**config.mk**
```make
export PLATFORM = asap7
export DESIGN_NAME = approx_mult_pipe_flat
export DESIGN_NICKNAME = d
export VERILOG_FILES = /design/src/rtl/approx_mult_pipe_if.sv /design/src/rtl/approx_mult_pipe.sv /design/src/flat_wrapper.sv
export SDC_FILE = /design/constraint.sdc
export NUM_CORES = 1
export LEC_CHECK = 0
export ABC_AREA = 1
export BUFFER_PORTS_ARGS = -buffer_cell BUFx2_ASAP7_75t_R
export CAP_MARGIN = 20
export CORE_MARGIN = 1
export CORE_UTILIZATION = 60
export CORNER = BC
export DETAILED_ROUTE_END_ITERATION = 6
export GPL_ROUTABILITY_DRIVEN = 1
export MAX_ROUTING_LAYER = M5
export PLACE_DENSITY = 0.81
export SYNTH_ARGS = -nofsm -noshare
export SYNTH_HDL_FRONTEND = slang
export SYNTH_SLANG_ARGS = --single-unit
```
**constraint.sdc**
```tcl
# times in ps, capacitances in fF
create_clock -name clk -period 770 [get_ports clk]
set_input_delay 192.5 -clock clk [delete_from_list [all_inputs] [get_ports clk]]
set_output_delay 192.5 -clock clk [all_outputs]
set_load 5 [all_outputs]
```
**src/rtl/approx_mult_pipe_if.sv**
```systemverilog
// approx_mult_pipe_if: operand/result handshake bundle for approx_mult_pipe
interface approx_mult_pipe_if #(parameter int W = 8);
  logic           in_valid;
  logic           in_ready;
  logic [W-1:0]   in_x;
  logic [W-1:0]   in_y;
  logic           in_exact;
  logic           out_valid;
  logic           out_ready;
  logic [2*W-1:0] out_z;
  logic           busy;
  modport master (
    output in_valid, in_x, in_y, in_exact, out_ready,
    input  in_ready, out_valid, out_z, busy
  );
  modport slave (
    input  in_valid, in_x, in_y, in_exact, out_ready,
    output in_ready, out_valid, out_z, busy
  );
endinterface

```
**src/rtl/approx_mult_pipe.sv**
```systemverilog
// approx_mult_pipe: elastic pipelined unsigned row-truncated approximate multiplier (W x W -> 2W).
// Defining APPROX_BIAS_EN adds a saturating 1<<(W-2) bias in approximate mode.
module approx_mult_pipe #(
  parameter int W      = 8,
  parameter int L      = 4,
  parameter int STAGES = 2
) (
  input logic             clk,
  input logic             rst_n,
  approx_mult_pipe_if.slave io
);
  localparam int ZW = 2 * W;
  logic [ZW-1:0]     w_exact, w_h, w_a, w_z;
  logic [STAGES-1:0] w_adv, r_v;
  logic [ZW-1:0]     r_z [STAGES];
  always_comb begin
    w_exact = {{W{1'b0}}, io.in_x} * {{W{1'b0}}, io.in_y};
    w_h = ({{W{1'b0}}, io.in_y} * {{(W+L){1'b0}}, io.in_x[W-1:L]}) << L;
    w_a = '0;
    for (int i = 0; i < L; i++)
      for (int j = 0; j < W; j++)
        if (i + j >= W - 1 && io.in_x[i] && io.in_y[j]) w_a = w_a + (ZW'(1) << (i + j));
  end
`ifdef APPROX_BIAS_EN
  logic [ZW:0] w_sum;
  always_comb begin
    w_sum = {1'b0, w_h} + {1'b0, w_a} +
            ((|io.in_x[L-1:0] && |io.in_y) ? ((ZW+1)'(1) << (W - 2)) : {(ZW+1){1'b0}});
    w_z = io.in_exact ? w_exact : (w_sum[ZW] ? {ZW{1'b1}} : w_sum[ZW-1:0]);
  end
`else
  assign w_z = io.in_exact ? w_exact : w_h + w_a;
`endif
  // a stage may move when any stage at or beyond it is empty, or the consumer takes the last one
  for (genvar k = 0; k < STAGES; k++) begin : g_adv
    assign w_adv[k] = io.out_ready | ~&r_v[STAGES-1:k];
  end
  always_ff @(posedge clk or negedge rst_n) begin
    if (!rst_n) begin
      r_v <= '0;
      for (int k = 0; k < STAGES; k++) r_z[k] <= '0;
    end else begin
      if (w_adv[0]) begin
        r_v[0] <= io.in_valid;
        if (io.in_valid) r_z[0] <= w_z;
      end
      for (int k = 1; k < STAGES; k++)
        if (w_adv[k]) begin
          r_v[k] <= r_v[k-1];
          if (r_v[k-1]) r_z[k] <= r_z[k-1];
        end
    end
  end
  assign io.in_ready  = w_adv[0];
  assign io.out_valid = r_v[STAGES-1];
  assign io.out_z     = r_z[STAGES-1];
  assign io.busy      = |r_v;
endmodule

```
**src/flat_wrapper.sv**
```systemverilog
// flat-port wrapper written by rule: the top's interface ports become plain ports
module approx_mult_pipe_flat 
#(
  parameter int W      = 8,
  parameter int L      = 4,
  parameter int STAGES = 2
)
  (clk, rst_n, io_in_valid, io_in_x, io_in_y, io_in_exact, io_out_ready, io_in_ready, io_out_valid, io_out_z, io_busy);
  approx_mult_pipe_if #(.W(W)) io_i ();
  input logic clk;
  input logic rst_n;
  input wire logic [$bits(io_i.in_valid)-1:0] io_in_valid;
  input wire logic [$bits(io_i.in_x)-1:0] io_in_x;
  input wire logic [$bits(io_i.in_y)-1:0] io_in_y;
  input wire logic [$bits(io_i.in_exact)-1:0] io_in_exact;
  input wire logic [$bits(io_i.out_ready)-1:0] io_out_ready;
  output wire logic [$bits(io_i.in_ready)-1:0] io_in_ready;
  output wire logic [$bits(io_i.out_valid)-1:0] io_out_valid;
  output wire logic [$bits(io_i.out_z)-1:0] io_out_z;
  output wire logic [$bits(io_i.busy)-1:0] io_busy;
  assign io_i.in_valid = io_in_valid;
  assign io_i.in_x = io_in_x;
  assign io_i.in_y = io_in_y;
  assign io_i.in_exact = io_in_exact;
  assign io_i.out_ready = io_out_ready;
  assign io_in_ready = io_i.in_ready;
  assign io_out_valid = io_i.out_valid;
  assign io_out_z = io_i.out_z;
  assign io_busy = io_i.busy;
  approx_mult_pipe #(.W(W), .L(L), .STAGES(STAGES)) u_core (.clk(clk), .rst_n(rst_n), .io(io_i));
endmodule
```
==> flow_summary.yaml, run 1 <==
detailed_routing:
  detail_route.iter0.violations: 118
  drc: 0
  vias: 5109
  drt-pass1-iter-count: 4
  ant_nets: 0
  wl_mm: 1.31
  post_drt_via_cell_ratio: 6.39
  post_drt_wl_per_cell_um: 1.63
final_layout:
  final_cell_mix: "121 x INVx1, 68 x NAND2x1, 66 x AND2x2"
  layout-drive-gt1-share_pct: 31.0
  n_antenna_cell: 0
  areaGrowthSynthToFinish_pct: 5.38
  final_common_cell: "INVx1"
  multiInputGateArea_um2: 56.5
  finalNetCount: 779
  final_area_um2: 82.5
  seqCellArea_um2: 12.9
  fillers: 701
sta:
  tightest_slew_ps: 191
  hold_viol: 0
  fmax_mhz: 1570
  relSlewSlack_pct: 40.2
  setup_viol: 0
  rsz0062_at_grt: "false"
  fin_ws_ps: 135
  fin_skew_ps: 1.91
  min_period_ps: 635
  slew_viol_final: 0
  period_share_pct: 82.5
  setup_tns_ps: 0
worst_setup_path:
  slowest_stage: "FAx1"
  cpPeakStageDelay_ps: 94
  worst_setup_path_end_kind: "flop"
  cp_max_fo: 11
  crit_path_cell_trace: "BUFx2, NAND2x1, FAx1, FAx1, INVx1, FAx1, INVx1, FAx1, AND2x2, AO21x1, OAI21x1, AND3x1, INVx1, AOI21x1, AO21x1, NAND2x1, XOR2x2, OA21x2, AOI21x1"
  r2r_end: "u_core.r_z[24]$_DFFE_PN0P_"
  regToRegSetupSlack_ps: 530
  startpoint_type: "primary input"
  rr_startpoint: "u_core.r_v[1]$_DFFE_PN0P_"
  arrival_ps: 661
  required_ps: 795
  worst-r2r-cell-count: 6
  path_common_cell: "FAx1"
  path_class: "primary input to flop"
clock_network:
  ctsHoldBuffers: 0
  clock_latency_ps: 40
  cts_root_buf: "BUFx4"
  cts_sinks: 34
  cts_buffers: 5
  tritoncts: "done"
  clk_path_buf_depth: 2
  cts.repair.resized: 0
  clkTransAtPathRegs_ps: 15
  postCtsSetupBuffers: 0
  htreeDepth: 2
logic_synthesis:
  yosysTopAreaCell: "DFFASRHQNx1"
  ys_seq_elements: 34
  synth_top_area_share_pct: 16.5
  synth_compound_area_share_pct: 20.7
  yosysSeqAreaShare_pct: 16.5
  yosysWarnings: 1
  syn_inst: 677
  synth.area.top_cells: "DFFASRHQNx1 16%, XOR2x2 13%, FAx1 11%"
  synth_area_um2: 78.3
  synth-xor-area-share_pct: 13.1
  syn_area_per_cell_um2: 0.116
  yosys.area_share.simple_pct: 26.7
  synth_comb_area_leader: "simple AND/OR/NAND/NOR gates"
  synth_fa_ha_area_share_pct: 11.7
  netlist-cell-type-count: 33
floorplan:
  boundaryPins: 40
  chipHeight_um: 13.4
  fp-row-count: 42
  die_area_um2: 180
  core_um2: 129
  dieWidth_um: 13.4
  start_util_pct: 60.6
hold_path:
  min_to: "u_core.r_z[27]$_DFFE_PN0P_"
  whs_path_depth: 1
  worstHoldStart: "u_core.r_z[27]$_DFFE_PN0P_"
  hold_path.class: "flop to flop"
global_route:
  grt_max_degree: 35
  grt-ovfl-total: 0
  grt_pass1_wl_mm: 2.28
  grt_pass1_vias: 5057
  grt_usage_pct: 12.2
placement:
  io_buffers: 39
  routabilityCongestion: 0.586
  pre_cts_slack_ps: 95.3
  dp_hpwl_mm: 1.17
  placed_area_um2: 81.8
power_and_ir_drop:
  p_leak_uw: 0.0523
  vdd_drop_max_uv: 1760
  cellPowerDensity_mw_per_mm2: 6600
run_status:
  status: "complete, no violations"
run:
  drv_cap: 0
==> worst max path at each step <==
stage / startpoint / slack, ps / to / cells after the start
final: io_in_y[4] / 135 / u_core.r_z[30]$_DFFE_PN0P_ / 19
after global routing: io_in_y[3] / 121 / u_core.r_z[30]$_DFFE_PN0P_ / 19
after CTS: io_in_y[4] / 137 / u_core.r_z[30]$_DFFE_PN0P_ / 19
after detailed placement: io_in_y[4] / 95 / u_core.r_z[30]$_DFFE_PN0P_ / 19
after global placement: io_in_y[3] / 106 / u_core.r_z[30]$_DFFE_PN0P_ / 19
after floorplan: io_in_y[6] / 142 / u_core.r_z[30]$_DFFE_PN0P_ / 21
==> metal layers <==
layer	vias up	track usage, %	wire, um
M1	2033	-	-
M2	2828	22.2	500
M3	232	20.6	690
M4	16	1.33	99
M5	0	1.04	15
M6	0	-	0
M7	-	-	0
==> state kept, by name (all words and copies together), names as in the netlist <==
register         count
u_core.io.out_z     16
u_core.r_v           2
u_core.r_z          16
==> final cells by class <==
type	instances	area share, %
clock buffers	6	0.831
well taps	84	2.97
tie cells	34	1.80
repair buffers	39	3.45
inverters	126	6.81
flip-flops and latches	34	15.6
multi-input cells	477	68.5
==> through the flow <==
step / hold slack, ps / total power, uW / instances / util, %
2_1_floorplan: 39.3 / 477 / 710 / -
3_3_place_gp: 41.0 / 499 / 794 / 63.3
3_5_place_dp: 41.0 / 505 / 794 / 63.3
4_1_cts: 41.7 / 546 / 800 / 63.8
5_1_grt: 43.2 / 566 / 800 / 63.8
6_report: 42.0 / 544 / 800 / 63.8
==> worst max-delay path, delay by kind of cell <==
kind	cells	cell delay [ps]
AOI/OAI and AO/OA	6	82
xor gates and xnor gates	1	19
adders and majority gates	4	231
buffers and inverters	4	65
and+or+nand+nor	4	69
==> cells in the mapped netlist <==
master       count
INVx1          121
NAND2x1         68
AND2x2          66
XOR2x2          61
NOR2x1          53
FAx1            41
OAI21x1         39
AOI21x1         34
DFFASRHQNx1     34
AO21x1          28
BUFx2           28
OA21x2          22
AO32x1          11
NAND3x1         10
NAND2x2          8
BUFx3            7
AND3x1           6
MAJx2            6
AOI22x1          5
AO221x1          3
AO22x1           3
BUFx6f           3
INVx2            3
NOR2x2           3
AND2x4           2
INVx3            2
NOR3x1           2
OR2x2            2
XNOR2x2          2
BUFx4f           1
OAI22x1          1
TIEHIx1          1
XNOR2x1          1
==> cell families (layout without fill, tap and decap cells) <==
kind of cell	Yosys count	after routing
flip-flops	34	34
XOR/XNOR	64	64
buffers and inverters	165	171
adder cells (fa/ha/maj)	47	47
AND/OR/NAND/NOR	220	220
other	1	34
AO/OA/AOI/OAI	146	146
==> power breakdown <==
group          switching [uW]  internal, uW
logic                     223           177
registers                12.4          90.9
clock network            19.9          21.4
total                     255           289
No activity file was read; power rests on OpenSTA's default activity.
==> run 2: changes to the inputs <==
- clock period: 770 -> 612 ps (I/O delays scaled with it)
==> run 2 against run 1 <==
Compared with the run above: non-clock buffer count is 13 higher; clock power up 17%; worst setup slack lost 87 ps; critical path depth did not move; hold slack got worse by 0.28 ps; via count grew 1.3%; final area up 1.4%; first-iteration DRC count shrank 23%; combinational power increased by 28%; critical endpoint unchanged; largest cell class unchanged; largest power group unchanged.
==> flow_summary.yaml, run 2 (same netlist as run 1, synthesis figures left out) <==
sta:
  setup_tns_ps: 0
  period_share_pct: 92.2
  fmax_mhz: 1770
  relSlewSlack_pct: 39.8
  setup_viol: 0
  hold_viol: 0
  min_period_ps: 564
  slew_viol_final: 0
  fin_skew_ps: 1.76
  tightest_slew_ps: 193
  rsz0062_at_grt: "false"
worst_setup_path:
  startpoint: "io_in_y[2]"
  required_ps: 638
  r2r_end: "u_core.r_z[24]$_DFFE_PN0P_"
  worst_setup_path_end_kind: "flop"
  arrival_ps: 590
  startpoint_type: "primary input"
  regToRegSetupSlack_ps: 371
  cp_max_fo: 6
  rr_startpoint: "u_core.r_v[1]$_DFFE_PN0P_"
  critical_path.endpoint: "u_core.r_z[30]$_DFFE_PN0P_"
  path_class: "primary input to flop"
  worst-r2r-cell-count: 6
placement:
  io_buffers: 39
  dp_hpwl_mm: 1.12
  routabilityCongestion: 0.582
power_and_ir_drop:
  p_int_uw: 369
  cellPowerDensity_mw_per_mm2: 8270
  p_sw_share_pct: 46.6
  switching_power_uw: 322
  clock_power_share_pct: 7.0
  p_comb_share_pct: 74.2
  share_seq_of_total_power_pct: 18.8
  p_leak_uw: 0.0532
  vdd_drop_max_uv: 2490
final_layout:
  seqCellArea_um2: 12.9
  fin_util_pct: 64.7
  n_antenna_cell: 0
  multiInputGateArea_um2: 56.5
  fillers: 684
  finalNetCount: 792
  layout-drive-gt1-share_pct: 32.3
  final_cell_mix: "121 x INVx1, 68 x NAND2x1, 66 x AND2x2"
  final_common_cell: "INVx1"
  areaGrowthSynthToFinish_pct: 6.87
clock_network:
  ctsHoldBuffers: 0
  tritoncts: "done"
  clkTransAtPathRegs_ps: 14
  clk_path_buf_depth: 2
  cts_sinks: 34
  clock_latency_ps: 40
  cts_buffers: 5
  cts.repair.resized: 0
  htreeDepth: 2
  postCtsSetupBuffers: 0
  cts_root_buf: "BUFx4"
global_route:
  grt_usage_pct: 11.6
  grt-ovfl-total: 0
  grt_max_degree: 35
  grt_pass1_vias: 5050
  grt_pass1_wl_mm: 2.18
hold_path:
  hold_path.class: "flop to flop"
  worstHoldStart: "u_core.r_z[25]$_DFFE_PN0P_"
run:
  drv_cap: 0
detailed_routing:
  drt-pass1-iter-count: 3
  ant_nets: 0
  detail_route.iter0.violations: 91
  vias: 5177
  post_drt_wl_per_cell_um: 1.52
  drc: 0
  post_drt_via_cell_ratio: 6.36
  wl_mm: 1.24
floorplan:
  chipHeight_um: 13.4
  die_area_um2: 180
  fp-row-count: 42
  core_um2: 129
  boundaryPins: 40
  start_util_pct: 60.6
  dieWidth_um: 13.4
run_status:
  status: "complete, no violations"
run 2: cell types whose count changed in the layout (fill, tap and decap cells not counted):
cell    previous run  this run
BUFx3              0        12
BUFx2             39        41
BUFx6f             0         1
BUFx8              1         0
run 2: per-stage QoR:
stage	hold WS, ps	worst slack [ps]	total power [uW]	instance area (um2)	std cells
5_1_grt	42.1	32.0	721	83.6	814
3_3_place_gp	40.9	18.8	639	83.0	807
4_1_cts	41.5	49.2	694	83.6	814
6_report	41.7	47.7	691	83.6	814
2_1_floorplan	39.3	23.8	600	79.7	710
3_5_place_dp	41.2	7.15	647	83.0	807
run 2: cell type report:
cell class / instances / area share (%)
Tie cell: 34 / 1.78
Sequential cell: 34 / 15.4
Tap cell: 84 / 2.93
Multi-Input combinational cell: 477 / 67.6
Clock buffer: 7 / 0.784
Timing Repair Buffer: 52 / 4.83
Inverter: 126 / 6.71
run 2: layer usage:
metal	GRT usage (%)	vias up	routed length [um]
M7	-	-	0
M6	-	0	0
M5	1.16	0	14
M4	1.07	17	94
M3	20.1	242	670
M2	20.5	2858	460
M1	-	2060	-
run 2: power groups by stage:
stage | clock, uW | sequential, uW | combinational [uW]
after floorplan | 0 | 130 | 469
after global placement | 0 | 132 | 507
after detailed placement | 0 | 132 | 515
after CTS | 48.9 | 130 | 515
after global routing | 50.8 | 132 | 538
final | 48.4 | 130 | 513
run 2: worst min-delay path by stage:
stage	to	slack (ps)	cells after the start
final	u_core.r_z[25]$_DFFE_PN0P_	42	1
after global routing	u_core.r_z[25]$_DFFE_PN0P_	42	1
after CTS	u_core.r_z[25]$_DFFE_PN0P_	41	1
after detailed placement	u_core.r_z[25]$_DFFE_PN0P_	41	1
after global placement	u_core.r_z[25]$_DFFE_PN0P_	41	1
after floorplan	u_core.r_z[25]$_DFFE_PN0P_	39	1
run 2: critical path, cell delays in order:
cell	delay, ps
BUFx2	15
NAND2x1	11
FAx1	89
FAx1	54
INVx1	16
FAx1	31
INVx1	13
FAx1	43
AND2x2	27
AO21x1	18
OAI21x1	11
AND3x1	18
INVx1	9
AOI21x1	12
AO21x1	16
NAND2x1	7
XOR2x2	18
OA21x2	17
AOI21x1	8
==> run 3: changes to the inputs <==
- CELL_PAD_IN_SITES_DETAIL_PLACEMENT: unset -> 0
- CELL_PAD_IN_SITES_GLOBAL_PLACEMENT: unset -> 1
- CORE_UTILIZATION: 60 -> 49
- PLACE_DENSITY: 0.81 -> unset
- PLACE_DENSITY_LB_ADDON: unset -> 0.1
==> run 3 against run 2 <==
Compared with the run above: first-iteration DRC count grew 9.9%; combinational power is essentially flat; flip-flop and latch count did not move.
==> flow_summary.yaml, run 3 (same netlist as run 1, synthesis figures left out) <==
sta:
  whs_ps: 41.2
  hold_viol: 0
  tightest_slew_ps: 190
  slew_viol_final: 0
  period_share_pct: 92.1
  rsz0062_at_grt: "false"
  fin_skew_ps: 2.28
  setup_viol: 0
  setup_tns_ps: 0
  fmax_mhz: 1770
  relSlewSlack_pct: 40.7
  min_period_ps: 564
detailed_routing:
  ant_nets: 0
  post_drt_via_cell_ratio: 6.19
  drc: 0
  wl_mm: 1.33
  post_drt_wl_per_cell_um: 1.61
  drt-pass1-iter-count: 3
  detail_route.iter0.violations: 100
  vias: 5119
final_layout:
  finalNetCount: 796
  final_common_cell: "INVx1"
  n_antenna_cell: 0
  final_cell_mix: "121 x INVx1, 68 x NAND2x1, 66 x AND2x2"
  areaGrowthSynthToFinish_pct: 7.97
  layout-drive-gt1-share_pct: 32.8
worst_setup_path:
  cp_max_fo: 6
  path_common_cell: "FAx1"
  cpPeakStageDelay_ps: 86
  slowest_stage: "FAx1"
  startpoint_type: "primary input"
  crit_path_cell_trace: "BUFx2, NAND2x1, FAx1, FAx1, INVx1, FAx1, INVx1, FAx1, AND2x2, AO21x1, OAI21x1, AND3x1, INVx1, AOI21x1, AO21x1, NAND2x1, XOR2x2, OA21x2, AOI21x1"
  worst_setup_path_end_kind: "flop"
  cp_num_buf_inv: 4
  arrival_ps: 589
  required_ps: 638
  cp_top_family: "adder cells"
  path_class: "primary input to flop"
floorplan:
  boundaryPins: 40
  die_area_um2: 214
  dieWidth_um: 14.6
  start_util_pct: 50.1
  fp-row-count: 46
  chipHeight_um: 14.6
  core_um2: 156
clock_network:
  ctsHoldBuffers: 0
  clk_path_buf_depth: 2
  cts.repair.resized: 0
  cts_sinks: 34
  tritoncts: "done"
  htreeDepth: 2
  cts_root_buf: "BUFx4"
  cts_buffers: 5
  clkTransAtPathRegs_ps: 14
  postCtsSetupBuffers: 0
  clock_latency_ps: 41
global_route:
  grt_max_degree: 35
  use_m3_pct: 17.8
  grt_pass1_wl_mm: 2.32
  m2_usage_pct: 18.7
  grt_pass1_vias: 5099
  grt_usage_pct: 10.5
  grt-ovfl-total: 0
  gr-max-usage-layer: "M2"
  use_m4_pct: 1.10
placement:
  dp_hpwl_mm: 1.20
  io_buffers: 39
  routabilityCongestion: 0.581
power_and_ir_drop:
  p_leak_uw: 0.0538
  vdd_drop_max_uv: 1950
  cellPowerDensity_mw_per_mm2: 8420
run:
  drv_cap: 0
hold_path:
  hold_path.class: "flop to flop"
run_status:
  status: "complete, no violations"
## run 3: changes by cell type in the layout (fill, tap and decap cells not counted), sizes merged
| cell | before | now |
|---|---|---|
| BUF | 59 | 64 |
## run 3: routing by layer
layer / up-vias / wire, um
M7: - / 0
M6: 0 / 0
M5: 0 / 18
M4: 17 / 64
M3: 145 / 705
M2: 2889 / 543
M1: 2068 / -
## run 3: layout make-up
type	instances	area, um2
fill	878	71.8
multi-input combinational	477	56.5
sequential	34	12.9
inverter	126	5.61
timing repair buffer	56	4.33
tap	92	2.68
tie	34	1.49
clock buffer	8	0.991
## run 3: where the power goes
| part | switching, uW | leakage [uW] | internal, uW | total, uW |
|---|---|---|---|---|
| sequential | 15.7 | 0.00396 | 114 | 130 |
| combinational | 283 | 0.0490 | 232 | 515 |
| clock | 26.7 | 0.000805 | 39.8 | 66.5 |
| total | 325 | 0.0538 | 386 | 711 |
## run 3: worst paths after layout
path	startpoint	to	slack, ps	cells after the start
max	io_in_y[2]	u_core.r_z[30]$_DFFE_PN0P_	48	19
min	u_core.r_z[25]$_DFFE_PN0P_	u_core.r_z[25]$_DFFE_PN0P_	41	1
max reg2reg	u_core.r_v[1]$_DFFE_PN0P_	u_core.r_z[24]$_DFFE_PN0P_	369	6
min reg2reg	u_core.r_z[25]$_DFFE_PN0P_	u_core.r_z[25]$_DFFE_PN0P_	41	1
max in group asynchronous	rst_n	u_core.r_z[18]$_DFFE_PN0P_	458	1
min in group asynchronous	rst_n	u_core.io.out_z[13]$_DFFE_PN0P_	128	1
## run 3: per-stage QoR
| stage | total power (uW) | setup slack, ps | util, % | instances | area, um2 |
|---|---|---|---|---|---|
| after global placement | 645 | 18.1 | 53.4 | 819 | 83.5 |
| after detailed placement | 650 | 9.20 | 53.4 | 819 | 83.5 |
| after CTS | 716 | 51.7 | 54.1 | 827 | 84.5 |
| after floorplan | 600 | 23.8 | - | 710 | 79.7 |
| final | 711 | 48.5 | 54.1 | 827 | 84.5 |
| after global routing | 744 | 30.4 | 54.1 | 827 | 84.5 |
